$ cat config.mk
export PLATFORM = ihp-sg13g2
export DESIGN_NAME = serial_pattern_tx
export DESIGN_NICKNAME = d
export VERILOG_FILES = /design/src/rtl/serial_pattern_tx.sv
export SDC_FILE = /design/constraint.sdc
export NUM_CORES = 1
export LEC_CHECK = 0
export BUFFER_PORTS_ARGS = -buffer_cell sg13g2_buf_2
export CORE_MARGIN = 22
export CORE_UTILIZATION = 35
export CTS_CLUSTER_DIAMETER = 40
export DETAILED_ROUTE_END_ITERATION = 12
export GPL_ROUTABILITY_DRIVEN = 1
export PLACE_DENSITY = 0.54
export SLEW_MARGIN = 15
export SYNTH_ARGS = -nofsm -noshare
export SYNTH_HDL_FRONTEND = slang
export SYNTH_SLANG_ARGS = --single-unit
$ cat constraint.sdc
create_clock -name i_clk -period 0.82 [get_ports i_clk]
set_input_delay 0.041 -clock i_clk [delete_from_list [all_inputs] [get_ports i_clk]]
set_output_delay 0.041 -clock i_clk [all_outputs]
set_load 0.01 [all_outputs]
$ cat src/rtl/serial_pattern_tx.sv
// Serial pattern transmitter: shifts a captured word out MSB-first and repeats it
// a programmed number of times, with a one-cycle idle gap between copies.
module serial_pattern_tx #(
    parameter int unsigned WIDTH = 8,
    parameter int unsigned REP_W = 4
) (
    input  logic             i_clk,
    input  logic             i_rst_n,
    input  logic             i_load,
    input  logic [WIDTH-1:0] i_data,
    input  logic [REP_W-1:0] i_repeat,
    input  logic             i_abort,
    output logic             o_sout,
    output logic             o_frame,
    output logic             o_busy,
    output logic             o_done
);

    localparam int unsigned CntW = $clog2(WIDTH);
    localparam logic [CntW-1:0] LastBit = CntW'(WIDTH - 1);

    typedef enum logic [1:0] {
        StIdle  = 2'b00,
        StShift = 2'b01,
        StGap   = 2'b10,
        StFin   = 2'b11
    } state_e;

    state_e           r_state, w_state;
    logic [WIDTH-1:0] r_hold, w_hold;
    logic [WIDTH-1:0] r_shift, w_shift;
    logic [CntW-1:0]  r_bitcnt, w_bitcnt;
    logic [REP_W-1:0] r_rep, w_rep;

    always_ff @(posedge i_clk or negedge i_rst_n) begin
        if (!i_rst_n) begin
            r_state  <= StIdle;
            r_hold   <= '0;
            r_shift  <= '0;
            r_bitcnt <= '0;
            r_rep    <= '0;
        end else begin
            r_state  <= w_state;
            r_hold   <= w_hold;
            r_shift  <= w_shift;
            r_bitcnt <= w_bitcnt;
            r_rep    <= w_rep;
        end
    end

    always_comb begin
        w_state  = r_state;
        w_hold   = r_hold;
        w_shift  = r_shift;
        w_bitcnt = r_bitcnt;
        w_rep    = r_rep;
        if (i_abort) begin
            // Abort wins over everything, including a simultaneous LOAD in IDLE.
            w_state  = StIdle;
            w_shift  = '0;
            w_bitcnt = '0;
            w_rep    = '0;
        end else begin
            case (r_state)
                StIdle: begin
                    if (i_load) begin
                        w_hold   = i_data;
                        w_shift  = i_data;
                        w_rep    = i_repeat;
                        w_bitcnt = LastBit;
                        w_state  = StShift;
                    end
                end
                StShift: begin
                    w_shift  = {r_shift[WIDTH-2:0], 1'b0};
                    w_bitcnt = r_bitcnt - 1'b1;
                    if (r_bitcnt == '0) begin
                        if (r_rep == '0) begin
                            w_state = StFin;
                        end else begin
                            w_rep   = r_rep - 1'b1;
                            w_state = StGap;
                        end
                    end
                end
                StGap: begin
                    w_shift  = r_hold;
                    w_bitcnt = LastBit;
                    w_state  = StShift;
                end
                StFin: begin
                    w_state = StIdle;
                end
                default: begin
                    w_state = StIdle;
                end
            endcase
        end
    end

    assign o_sout  = (r_state == StShift) & r_shift[WIDTH-1];
    assign o_frame = (r_state == StShift);
    assign o_busy  = (r_state != StIdle);
    assign o_done  = (r_state == StFin);

endmodule
==> results of run 1 <==
[state kept, by name, indices dropped and copies added (netlist names)]
name / cells
r_bitcnt: 3
r_hold: 8
r_rep: 4
r_shift: 8
r_state: 2
[final cells by class]
class / instances / area [um2]
Multi-Input combinational cell: 88 / 1170
Timing Repair Buffer: 60 / 691
Clock buffer: 5 / 72.6
Fill cell: 435 / 3840
Clock inverter: 3 / 16.3
Inverter: 15 / 88.9
Sequential cell: 25 / 1230
[where the power goes]
part           switching [mW]  internal (mW)
sequential             0.0590           1.84
clock                   0.280          0.237
combinational           0.225          0.327
[logic make-up (layout without fill, tap and decap cells)]
kind of cell | Yosys count | in the layout | synth area share
mux | 31 | 31 | 0.219
buf+inv | 21 | 83 | 0.0743
simple gates | 30 | 30 | 0.118
compound gates | 27 | 27 | 0.110
flops | 25 | 25 | 0.478
[through the flow]
step	instance area [um2]	setup slack [ns]	hold slack, ns
after floorplan	2570	-0.00660	0.138
after global placement	2920	-0.0313	0.224
after detailed placement	2920	-0.0704	0.234
after CTS	3150	-0.119	0.0215
after global routing	3270	-0.185	0.0238
final	3270	-0.126	0.0299
[per-layer routing]
| layer | up-vias | share of wire | track usage |
|---|---|---|---|
| Metal1 | 624 | - | - |
| Metal3 | 18 | 0.46 | 0.0687 |
| Metal2 | 528 | 0.53 | 0.103 |
| Metal5 | - | 0 | 0 |
| Metal4 | 0 | 0.011 | 0 |
[path summary, 6_finish.rpt]
kind                                              from                      to  slack [ns]  cells past startpoint
worst max register to register  r_state[1]$_DFFE_PN0P_    r_rep[2]$_DFFE_PN0P_       -0.13                      6
worst min register to register    r_rep[3]$_DFFE_PN0P_    r_rep[3]$_DFFE_PN0P_        0.31                      2
worst min-delay path                       i_repeat[3]    r_rep[3]$_DFFE_PN0P_        0.03                      3
min in group asynchronous                      i_rst_n  r_shift[0]$_DFFE_PN0P_        0.12                      1
worst max-delay path            r_state[1]$_DFFE_PN0P_    r_rep[2]$_DFFE_PN0P_       -0.13                      6
max in group asynchronous                      i_rst_n    r_rep[2]$_DFFE_PN0P_        0.50                      2
[critical path: stages (launching register included)]
cell      delay (ns)
dfrbpq_2        0.20
buf_2           0.07
nand2b_2        0.13
buf_8           0.10
nor4_2          0.15
nand3b_1        0.12
nand3_1         0.05
[cells in the final DEF, fill, tap and decap left out, types with 4 or more instances in the layout]
master / instances
nand2_1: 4
buf_1: 20
nand3_1: 4
buf_4: 8
buf_8: 9
inv_1: 16
dfrbpq_1: 22
a22oi_1: 10
buf_2: 27
o21ai_1: 8
mux2_1: 31
[what timing repair did]
item,4_1_cts,5_1_grt
pin swaps,7,7
hold buffers,0,0
cloned,0,0
resized for setup,13,11
setup buffers,8,4
endpoints found under the setup margin,26,29
endpoints found under the hold margin,0,0
==> impl_metrics.env, run 1 <==
export IMPL_critPathKind="reg2reg"
export IMPL_gp_congestion=0.492
export IMPL_final_hold_viol_count=0
export IMPL_period_share=1.15
export IMPL_worst_pin_slew_ns=0.233
export IMPL_fin_skew_ns=0.00506
export IMPL_max_freq_mhz=1060
export IMPL_cts_root_buf="buf_4"
export IMPL_drtPass1Iterations=4
export IMPL_violations="setup timing"
export IMPL_n_antenna_cell=0
export IMPL_yosysSeqAreaShare=0.478
export IMPL_drive_gt1_frac=0.306
export IMPL_place_hpwl_mm=3.62
export IMPL_cts_made_buffers=5
export IMPL_grt_overflow_total=0
export IMPL_yosys_cell_types_count=28
export IMPL_grt_util_all_layers=0.0420
export IMPL_setup_tns_final_ns=-2.55
export IMPL_rows=22
export IMPL_outcome="finished with violations"
export IMPL_dr_wl_metal4_um=55
export IMPL_fin_crit_ns=0.946
export IMPL_synth_flop_cell="dfrbpq_1"
export IMPL_yosysTopAreaCellShare=0.478
export IMPL_initial_utilization=0.361
export IMPL_worst_slack_ns=-0.126
export IMPL_critPathRequiredTime_ns=0.90
export IMPL_synth_cells=134
export IMPL_totalWireLength_mm=4.91
export IMPL_port_buffers=19
export IMPL_htreeDepth=2
export IMPL_cts_tree="built"
export IMPL_tap_cell_count=0
export IMPL_grt_max_degree=9
export IMPL_max_cap_violations=0
export IMPL_nNetsFinal=211
export IMPL_dr_wl_metal3_mm=2.25
export IMPL_synth_commonest_cells="mux2_1, dfrbpq_1, inv_1"
export IMPL_core_mm2=0.00711
export IMPL_antenna_found_initial=0
export IMPL_io_pins=20
export IMPL_routedWlPerCell_um=25.0
export IMPL_peakVddDrop_mv=5.17
export IMPL_synth_seq_cells=25
export IMPL_setup_viol=28
export IMPL_grt_pass1_wl_mm=7.66
export IMPL_fp_dieW_um=130
export IMPL_min_path_type="in2reg"
export IMPL_metal2_length_mm=2.60
export IMPL_cp_arrival_ns=1.02
export IMPL_viasPerCell=5.97
export IMPL_areaGrowthSynthToFinish_pct=27.5
export IMPL_drv_slew=0
export IMPL_grt_setup_unrepaired="true"
export IMPL_ant_nets=0
export IMPL_drc_errors=0
export IMPL_clk_pin_slew_ns=0.05
export IMPL_yosys_area_top_type="dfrbpq_1"
export IMPL_start_kind="flop"
export IMPL_synth_nets=150
export IMPL_drv_fanout=0
export IMPL_yosys_warnings=1
export IMPL_final_cells=196
export IMPL_yosysMostFrequentCell="mux2_1"
export IMPL_synthTopCellsByArea="dfrbpq_1, mux2_1, a22oi_1"
export IMPL_dieArea_mm2=0.0168
export IMPL_cts_max_path_buffers=2
export IMPL_synth_avg_cell_area_um2=19.1
export IMPL_first_global_vias=1277
export IMPL_p_leak_nw=260
export IMPL_via_count=1170
export IMPL_clk_latency_ns=0.20
export IMPL_final_core_utilization=0.460
export IMPL_placed_cells=176
export IMPL_cts_sinks=25
export IMPL_synth_area_mm2=0.00256
export IMPL_initialDrtViolationCount=39
export IMPL_p_per_area_mw_per_mm2=907
export IMPL_end_kind="flop"
export IMPL_die_y_um=130
export IMPL_slew_headroom=0.907
export IMPL_path_max_fanout=3
export IMPL_power_total_mw=2.97
Note: power is estimated with default switching activity, not from simulation.
==> run 2, diff against run 1 <==
- ABC_AREA: not set -> 1
- CELL_PAD_IN_SITES_DETAIL_PLACEMENT: not set -> 1
- CELL_PAD_IN_SITES_GLOBAL_PLACEMENT: not set -> 1
- PLACE_DENSITY: 0.54 -> 0.68
==> run 2 against run 1 <==
Effect of this change: the flow still finishes with violations (setup timing); clock power is 1% higher; die area is 3.8% lower; via count is 12% higher; global-route usage is 0.65 points higher; final area is 0.89% lower; utilization is 3.4 points higher; critical path depth is 3 higher; highest routed layer unchanged; total power is 68% higher; cell count is 27% higher; routed wire length is 10% higher.
==> impl_metrics.env, run 2 <==
export IMPL_grt_setup_unrepaired="true"
export IMPL_setup_viol=27
export IMPL_cts_root_buf="buf_4"
export IMPL_drv_slew=0
export IMPL_yosysSeqAreaShare=0.507
export IMPL_synth_flop_cell="dfrbpq_1"
export IMPL_cts_max_path_buffers=2
export IMPL_max_cap_violations=0
export IMPL_worst_slack_ns=-0.160
export IMPL_nFillCells=503
export IMPL_drv_fanout=0
export IMPL_yosysMostFrequentCell="nand2_1"
export IMPL_nNetsFinal=263
export IMPL_min_path_type="in2reg"
export IMPL_end_kind="flop"
export IMPL_initialDrtViolationCount=49
export IMPL_via_count=1313
export IMPL_dieArea_mm2=0.0162
export IMPL_grt_use_metal2=0.120
export IMPL_crit_buf_inv=4
export IMPL_worst_pin_slew_ns=0.166
export IMPL_violations="setup timing"
export IMPL_first_global_vias=1457
export IMPL_grt_pass1_wl_mm=8.71
export IMPL_synth_avg_cell_area_um2=13.9
export IMPL_rows=21
export IMPL_final_core_utilization=0.494
export IMPL_p_leak_nw=196
export IMPL_synth_seq_cells=25
export IMPL_dpl_worst_slack_ns=-0.111
export IMPL_top_usage_layer="Metal2"
export IMPL_initial_utilization=0.369
export IMPL_port_buffers=19
export IMPL_setup_tns_final_ns=-2.54
export IMPL_final_cells=248
export IMPL_drive_gt1_frac=0.302
export IMPL_metal4_usage=0
export IMPL_cpLargestDelayFamily="simple AND/OR/NAND/NOR gates"
export IMPL_worst_path_max_delay_cell="dfrbpq_2"
export IMPL_peakVddDrop_mv=19.6
export IMPL_yosysTopAreaCellShare=0.507
export IMPL_htreeDepth=2
export IMPL_antenna_found_initial=0
export IMPL_synth_cells=174
export IMPL_grt_overflow_total=0
export IMPL_viasPerCell=5.29
export IMPL_period_share=1.19
export IMPL_top_regs="r_hold: 8 flops, r_shift: 8 flops, r_rep: 4 flops"
export IMPL_path_cells="inv_4 > nor2_2 > nor2_2 > nand2_2 > inv_4 > nor2_2 > buf_8 > inv_4 > o21ai_1"
export IMPL_yosys_cell_types_count=20
export IMPL_max_freq_mhz=1020
export IMPL_drc_errors=0
export IMPL_routedWlPerCell_um=21.8
export IMPL_slew_headroom=0.934
export IMPL_clk_pin_slew_ns=0.05
export IMPL_critPathRequiredTime_ns=0.89
export IMPL_critPathKind="reg2reg"
export IMPL_use_metal3=0.0786
export IMPL_die_y_um=127
export IMPL_ant_nets=0
export IMPL_grt_util_all_layers=0.0485
export IMPL_areaGrowthSynthToFinish_pct=34.1
export IMPL_synth_nets=190
export IMPL_cts_made_buffers=5
export IMPL_fin_crit_ns=0.980
export IMPL_n_antenna_cell=0
export IMPL_totalWireLength_mm=5.41
export IMPL_crit_path_max_incr_delay_ns=0.23
export IMPL_synth_commonest_cells="nand2_1, o21ai_1, dfrbpq_1"
export IMPL_fin_skew_ns=0.00417
export IMPL_holdWs_ns=0.0319
export IMPL_layout_common_cells="nand2_1, buf_1, buf_2"
export IMPL_final_hold_viol_count=0
export IMPL_cp_arrival_ns=1.04
export IMPL_outcome="finished with violations"
export IMPL_clk_latency_ns=0.20
export IMPL_core_mm2=0.00655
export IMPL_power_total_mw=4.99
export IMPL_tap_cell_count=0
export IMPL_final_common_cell="nand2_1"
export IMPL_gp_congestion=0.496
export IMPL_path_max_fanout=6
export IMPL_drtPass1Iterations=4
export IMPL_placed_cells=225
export IMPL_cts_hold_buffers=0
export IMPL_postLayoutCellArea_mm2=0.00324
export IMPL_p_per_area_mw_per_mm2=1540
export IMPL_place_area_mm2=0.00288
export IMPL_fp_dieW_um=127
export IMPL_cts_tree="built"
export IMPL_grt_max_degree=9
export IMPL_yosys_area_top_type="dfrbpq_1"
export IMPL_synth_area_mm2=0.00242
export IMPL_io_pins=20
export IMPL_cts_sinks=25
export IMPL_start_kind="flop"
export IMPL_place_hpwl_mm=3.99
export IMPL_synthTopCellsByArea="dfrbpq_1, nand2_1, o21ai_1"
export IMPL_yosys_warnings=1
[run 2: cell type report]
class                   instances  area, um2  share of cell area
clock inverters                 3       16.3             0.00504
inverters                      27        181              0.0560
flip-flops and latches         25       1230               0.379
multi-input cells             119       1080               0.333
repair buffers                 69        662               0.204
clock buffers                   5       72.6              0.0224
[run 2: worst reg2reg max path, delay by kind of cell, from the launching register on]
family          cells  stage delay [ns]
compound gates      1             0.08
buf+inv             4             0.21
flops               1             0.23
simple gates        4             0.33
[run 2: final timing paths]
| check | start | to | slack (ns) | cells after the start |
|---|---|---|---|---|
| max | r_state[0]$_DFFE_PN0P_ | r_bitcnt[0]$_DFFE_PN0P_ | -0.16 | 9 |
| min | i_data[5] | r_hold[5]$_DFFE_PN0P_ | 0.03 | 3 |
| max reg2reg | r_state[0]$_DFFE_PN0P_ | r_bitcnt[0]$_DFFE_PN0P_ | -0.16 | 9 |
| min reg2reg | r_hold[7]$_DFFE_PN0P_ | r_hold[7]$_DFFE_PN0P_ | 0.30 | 2 |
| max in group asynchronous | i_rst_n | r_hold[7]$_DFFE_PN0P_ | 0.52 | 2 |
| min in group asynchronous | i_rst_n | r_state[0]$_DFFE_PN0P_ | 0.09 | 1 |
[run 2: where the power goes]
| group | total, mW | internal, mW | switching (mW) |
|---|---|---|---|
| Sequential | 2.58 | 2.36 | 0.218 |
| Clock | 0.522 | 0.237 | 0.285 |
| Combinational | 1.88 | 0.880 | 1.00 |
| Total | 4.99 | 3.48 | 1.51 |
[run 2: per-layer routing]
layer,up-vias,wire length (um)
Metal1,723,-
Metal2,586,3100
Metal3,4,2310
Metal4,0,5
Metal5,-,0
[run 2: logic make-up (layout without fill, tap and decap cells)]
family	after synthesis	after routing	share of synthesized area
multiplexers	1	1	0.00751
AND/OR/NAND/NOR	83	83	0.273
buffers and inverters	30	104	0.0751
AO/OA/AOI/OAI	35	35	0.137
flip-flops	25	25	0.507
[run 2: what timing repair did]
action	CTS	global route
endpoints found under the setup margin	26	29
setup buffers	16	4
gates resized for setup	19	17
pin swaps	10	14
==> run 3, diff against run 2 <==
- BUFFER_PORTS_ARGS: -buffer_cell sg13g2_buf_2 -> not set
- DONT_BUFFER_PORTS: not set -> 1
- PLACE_DENSITY: 0.68 -> 0.63
==> run 3 against run 2 <==
Effect of this change: the run ends with hold timing, setup timing unresolved; clock skew grew 0.0070 ns; hold slack lost 0.095 ns; critical path depth is the same; sequential share of layout area shrank 0.15 points; first-iteration DRC count shrank 6.1%; global-route usage shrank 0.13 points; die area is the same; total power grew 1.6%.
==> impl_metrics.env, run 3 (synthesis results as in run 2) <==
export IMPL_outcome="finished with violations"
export IMPL_violations="hold timing, setup timing"
export IMPL_cpMostUsedCell="nor2_2"
export IMPL_postLayoutCellArea_mm2=0.00325
export IMPL_grt_util_all_layers=0.0472
export IMPL_tap_cell_count=0
export IMPL_initial_utilization=0.369
export IMPL_place_area_mm2=0.00270
export IMPL_areaGrowthSynthToFinish_pct=34.6
export IMPL_nFillCells=479
export IMPL_totalWireLength_mm=5.43
export IMPL_dieArea_mm2=0.0162
export IMPL_grt_overflow_total=0
export IMPL_fin_crit_ns=0.960
export IMPL_die_y_um=127
export IMPL_crit_path_max_incr_delay_ns=0.22
export IMPL_first_global_vias=1385
export IMPL_cp_arrival_ns=1.02
export IMPL_path_cells="inv_4 > nor2_2 > nor2_2 > nand2_2 > inv_4 > nor2_2 > buf_8 > inv_2 > o21ai_1"
export IMPL_core_mm2=0.00655
export IMPL_grt_pass1_wl_mm=8.42
export IMPL_critPathRequiredTime_ns=0.88
export IMPL_fin_skew_ns=0.0112
export IMPL_worst_path_max_delay_cell="dfrbpq_2"
export IMPL_drc_errors=0
export IMPL_p_per_area_mw_per_mm2=1560
export IMPL_nNetsFinal=252
export IMPL_p_leak_nw=202
export IMPL_ff_latch_area_mm2=0.00123
export IMPL_metal4_usage=0
export IMPL_port_buffers=0
export IMPL_viasPerCell=5.43
export IMPL_dpl_worst_slack_ns=-0.149
export IMPL_setup_viol=27
export IMPL_ant_nets=0
export IMPL_rows=21
export IMPL_max_cap_violations=0
export IMPL_critPathKind="reg2reg"
export IMPL_grt_setup_unrepaired="true"
export IMPL_r2r_end="r_bitcnt[0]$_DFFE_PN0P_"
export IMPL_worst_slack_ns=-0.140
export IMPL_r2r_cells=9
export IMPL_htreeDepth=2
export IMPL_top_regs="r_hold: 8 flops, r_shift: 8 flops, r_rep: 4 flops"
export IMPL_multi_input_area_mm2=0.00107
export IMPL_cts_tree="built"
export IMPL_drv_fanout=0
export IMPL_drv_slew=0
export IMPL_setup_tns_final_ns=-2.48
export IMPL_holdWs_ns=-0.0636
export IMPL_period_share=1.17
export IMPL_final_common_cell="nand2_1"
export IMPL_drtPass1Iterations=4
export IMPL_cts_hold_buffers=8
export IMPL_top_usage_layer="Metal2"
export IMPL_slew_headroom=0.937
export IMPL_worst_pin_slew_ns=0.159
export IMPL_place_hpwl_mm=3.88
export IMPL_cts_max_path_buffers=2
export IMPL_routedWlPerCell_um=22.9
export IMPL_power_total_mw=5.07
export IMPL_use_metal3=0.0822
export IMPL_peakVddDrop_mv=11.7
export IMPL_cts_sinks=25
export IMPL_path_max_fanout=5
export IMPL_min_path_type="in2async"
export IMPL_n_antenna_cell=0
export IMPL_layout_common_cells="nand2_1, buf_1, o21ai_1"
export IMPL_clk_latency_ns=0.20
export IMPL_grt_use_metal2=0.110
export IMPL_drive_gt1_frac=0.236
export IMPL_grt_max_degree=26
export IMPL_cts_made_buffers=5
export IMPL_io_pins=20
export IMPL_gp_congestion=0.501
export IMPL_r2r_start="r_state[0]$_DFFE_PN0P_"
export IMPL_antenna_found_initial=0
export IMPL_start_kind="flop"
export IMPL_clk_pin_slew_ns=0.06
export IMPL_final_hold_viol_count=25
export IMPL_initialDrtViolationCount=46
export IMPL_fp_dieW_um=127
export IMPL_via_count=1288
export IMPL_end_kind="flop"
export IMPL_cts_root_buf="buf_4"
export IMPL_rrSetupSlack_ns=-0.14
export IMPL_max_freq_mhz=1040
==> run 3: changes by cell type in the layout (fill, tap and decap cells not counted) <==
cell           delta
nor2_2            +2
buf_1             -4
inv_2             +1
inv_1             +1
buf_8             +5
nor2b_1           -1
dlygate4sd3_1     +8
nor2_1            -2
buf_4             -1
inv_4             -2
nor2b_2           +1
nand2_1           +6
nand2_2           -6
buf_2            -19
==> run 3: area by class of cell <==
class                           count  share of cell area
Clock buffer                        5              0.0223
Multi-Input combinational cell    119               0.328
Clock inverter                      3             0.00502
Sequential cell                    25               0.378
Inverter                           27              0.0530
Timing Repair Buffer               58               0.214
==> run 3: per-layer routing <==
| metal | up-vias | wire length [um] |
|---|---|---|
| Metal1 | 701 | - |
| Metal2 | 581 | 2900 |
| Metal3 | 6 | 2510 |
| Metal4 | 0 | 18 |
| Metal5 | - | 0 |
==> run 3: worst max path at each step <==
stage,startpoint,to,slack [ns],cells after the start
2_1_floorplan,r_state[1]$_DFFE_PN0P_,r_shift[0]$_DFFE_PN0P_,-0.11,8
3_3_place_gp,r_bitcnt[0]$_DFFE_PN0P_,r_rep[1]$_DFFE_PN0P_,-0.07,7
3_5_place_dp,r_state[0]$_DFFE_PN0P_,r_rep[0]$_DFFE_PN0P_,-0.15,7
4_1_cts,r_state[1]$_DFFE_PN0P_,r_rep[0]$_DFFE_PN0P_,-0.1,8
5_1_grt,r_state[0]$_DFFE_PN0P_,r_bitcnt[1]$_DFFE_PN0P_,-0.19,9
6_report,r_state[0]$_DFFE_PN0P_,r_bitcnt[0]$_DFFE_PN0P_,-0.14,9
==> run 3: critical path: cells and delay by family, from the launching register on <==
kind	cells	cell delay, ns
AOI/OAI and AO/OA	1	0.08
and+or+nand+nor	4	0.32
buffers and inverters	4	0.21
DFF	1	0.22
==> run 3: per-stage QoR <==
stage          hold slack, ns  utilization  instances
4_1_cts               -0.0619        0.460        228
3_5_place_dp            0.151        0.413        205
5_1_grt               -0.0745        0.496        237
2_1_floorplan           0.138            -        174
6_report              -0.0636        0.496        237
3_3_place_gp            0.155        0.413        205
==> run 3: timing repair <==
| action | CTS | global route |
|---|---|---|
| pin swaps | 9 | 5 |
| cloned | 0 | 0 |
| endpoints found under the hold margin | 34 | 25 |
| resized for setup | 12 | 25 |
| setup buffers | 7 | 9 |
| setup endpoints to repair | 25 | 28 |
==> run 3: report_power, final <==
| part | total, mW | switching (mW) | internal [mW] |
|---|---|---|---|
| clock network | 0.521 | 0.284 | 0.237 |
| registers | 2.58 | 0.213 | 2.36 |
| logic | 1.97 | 0.983 | 0.988 |
| total | 5.07 | 1.48 | 3.59 |
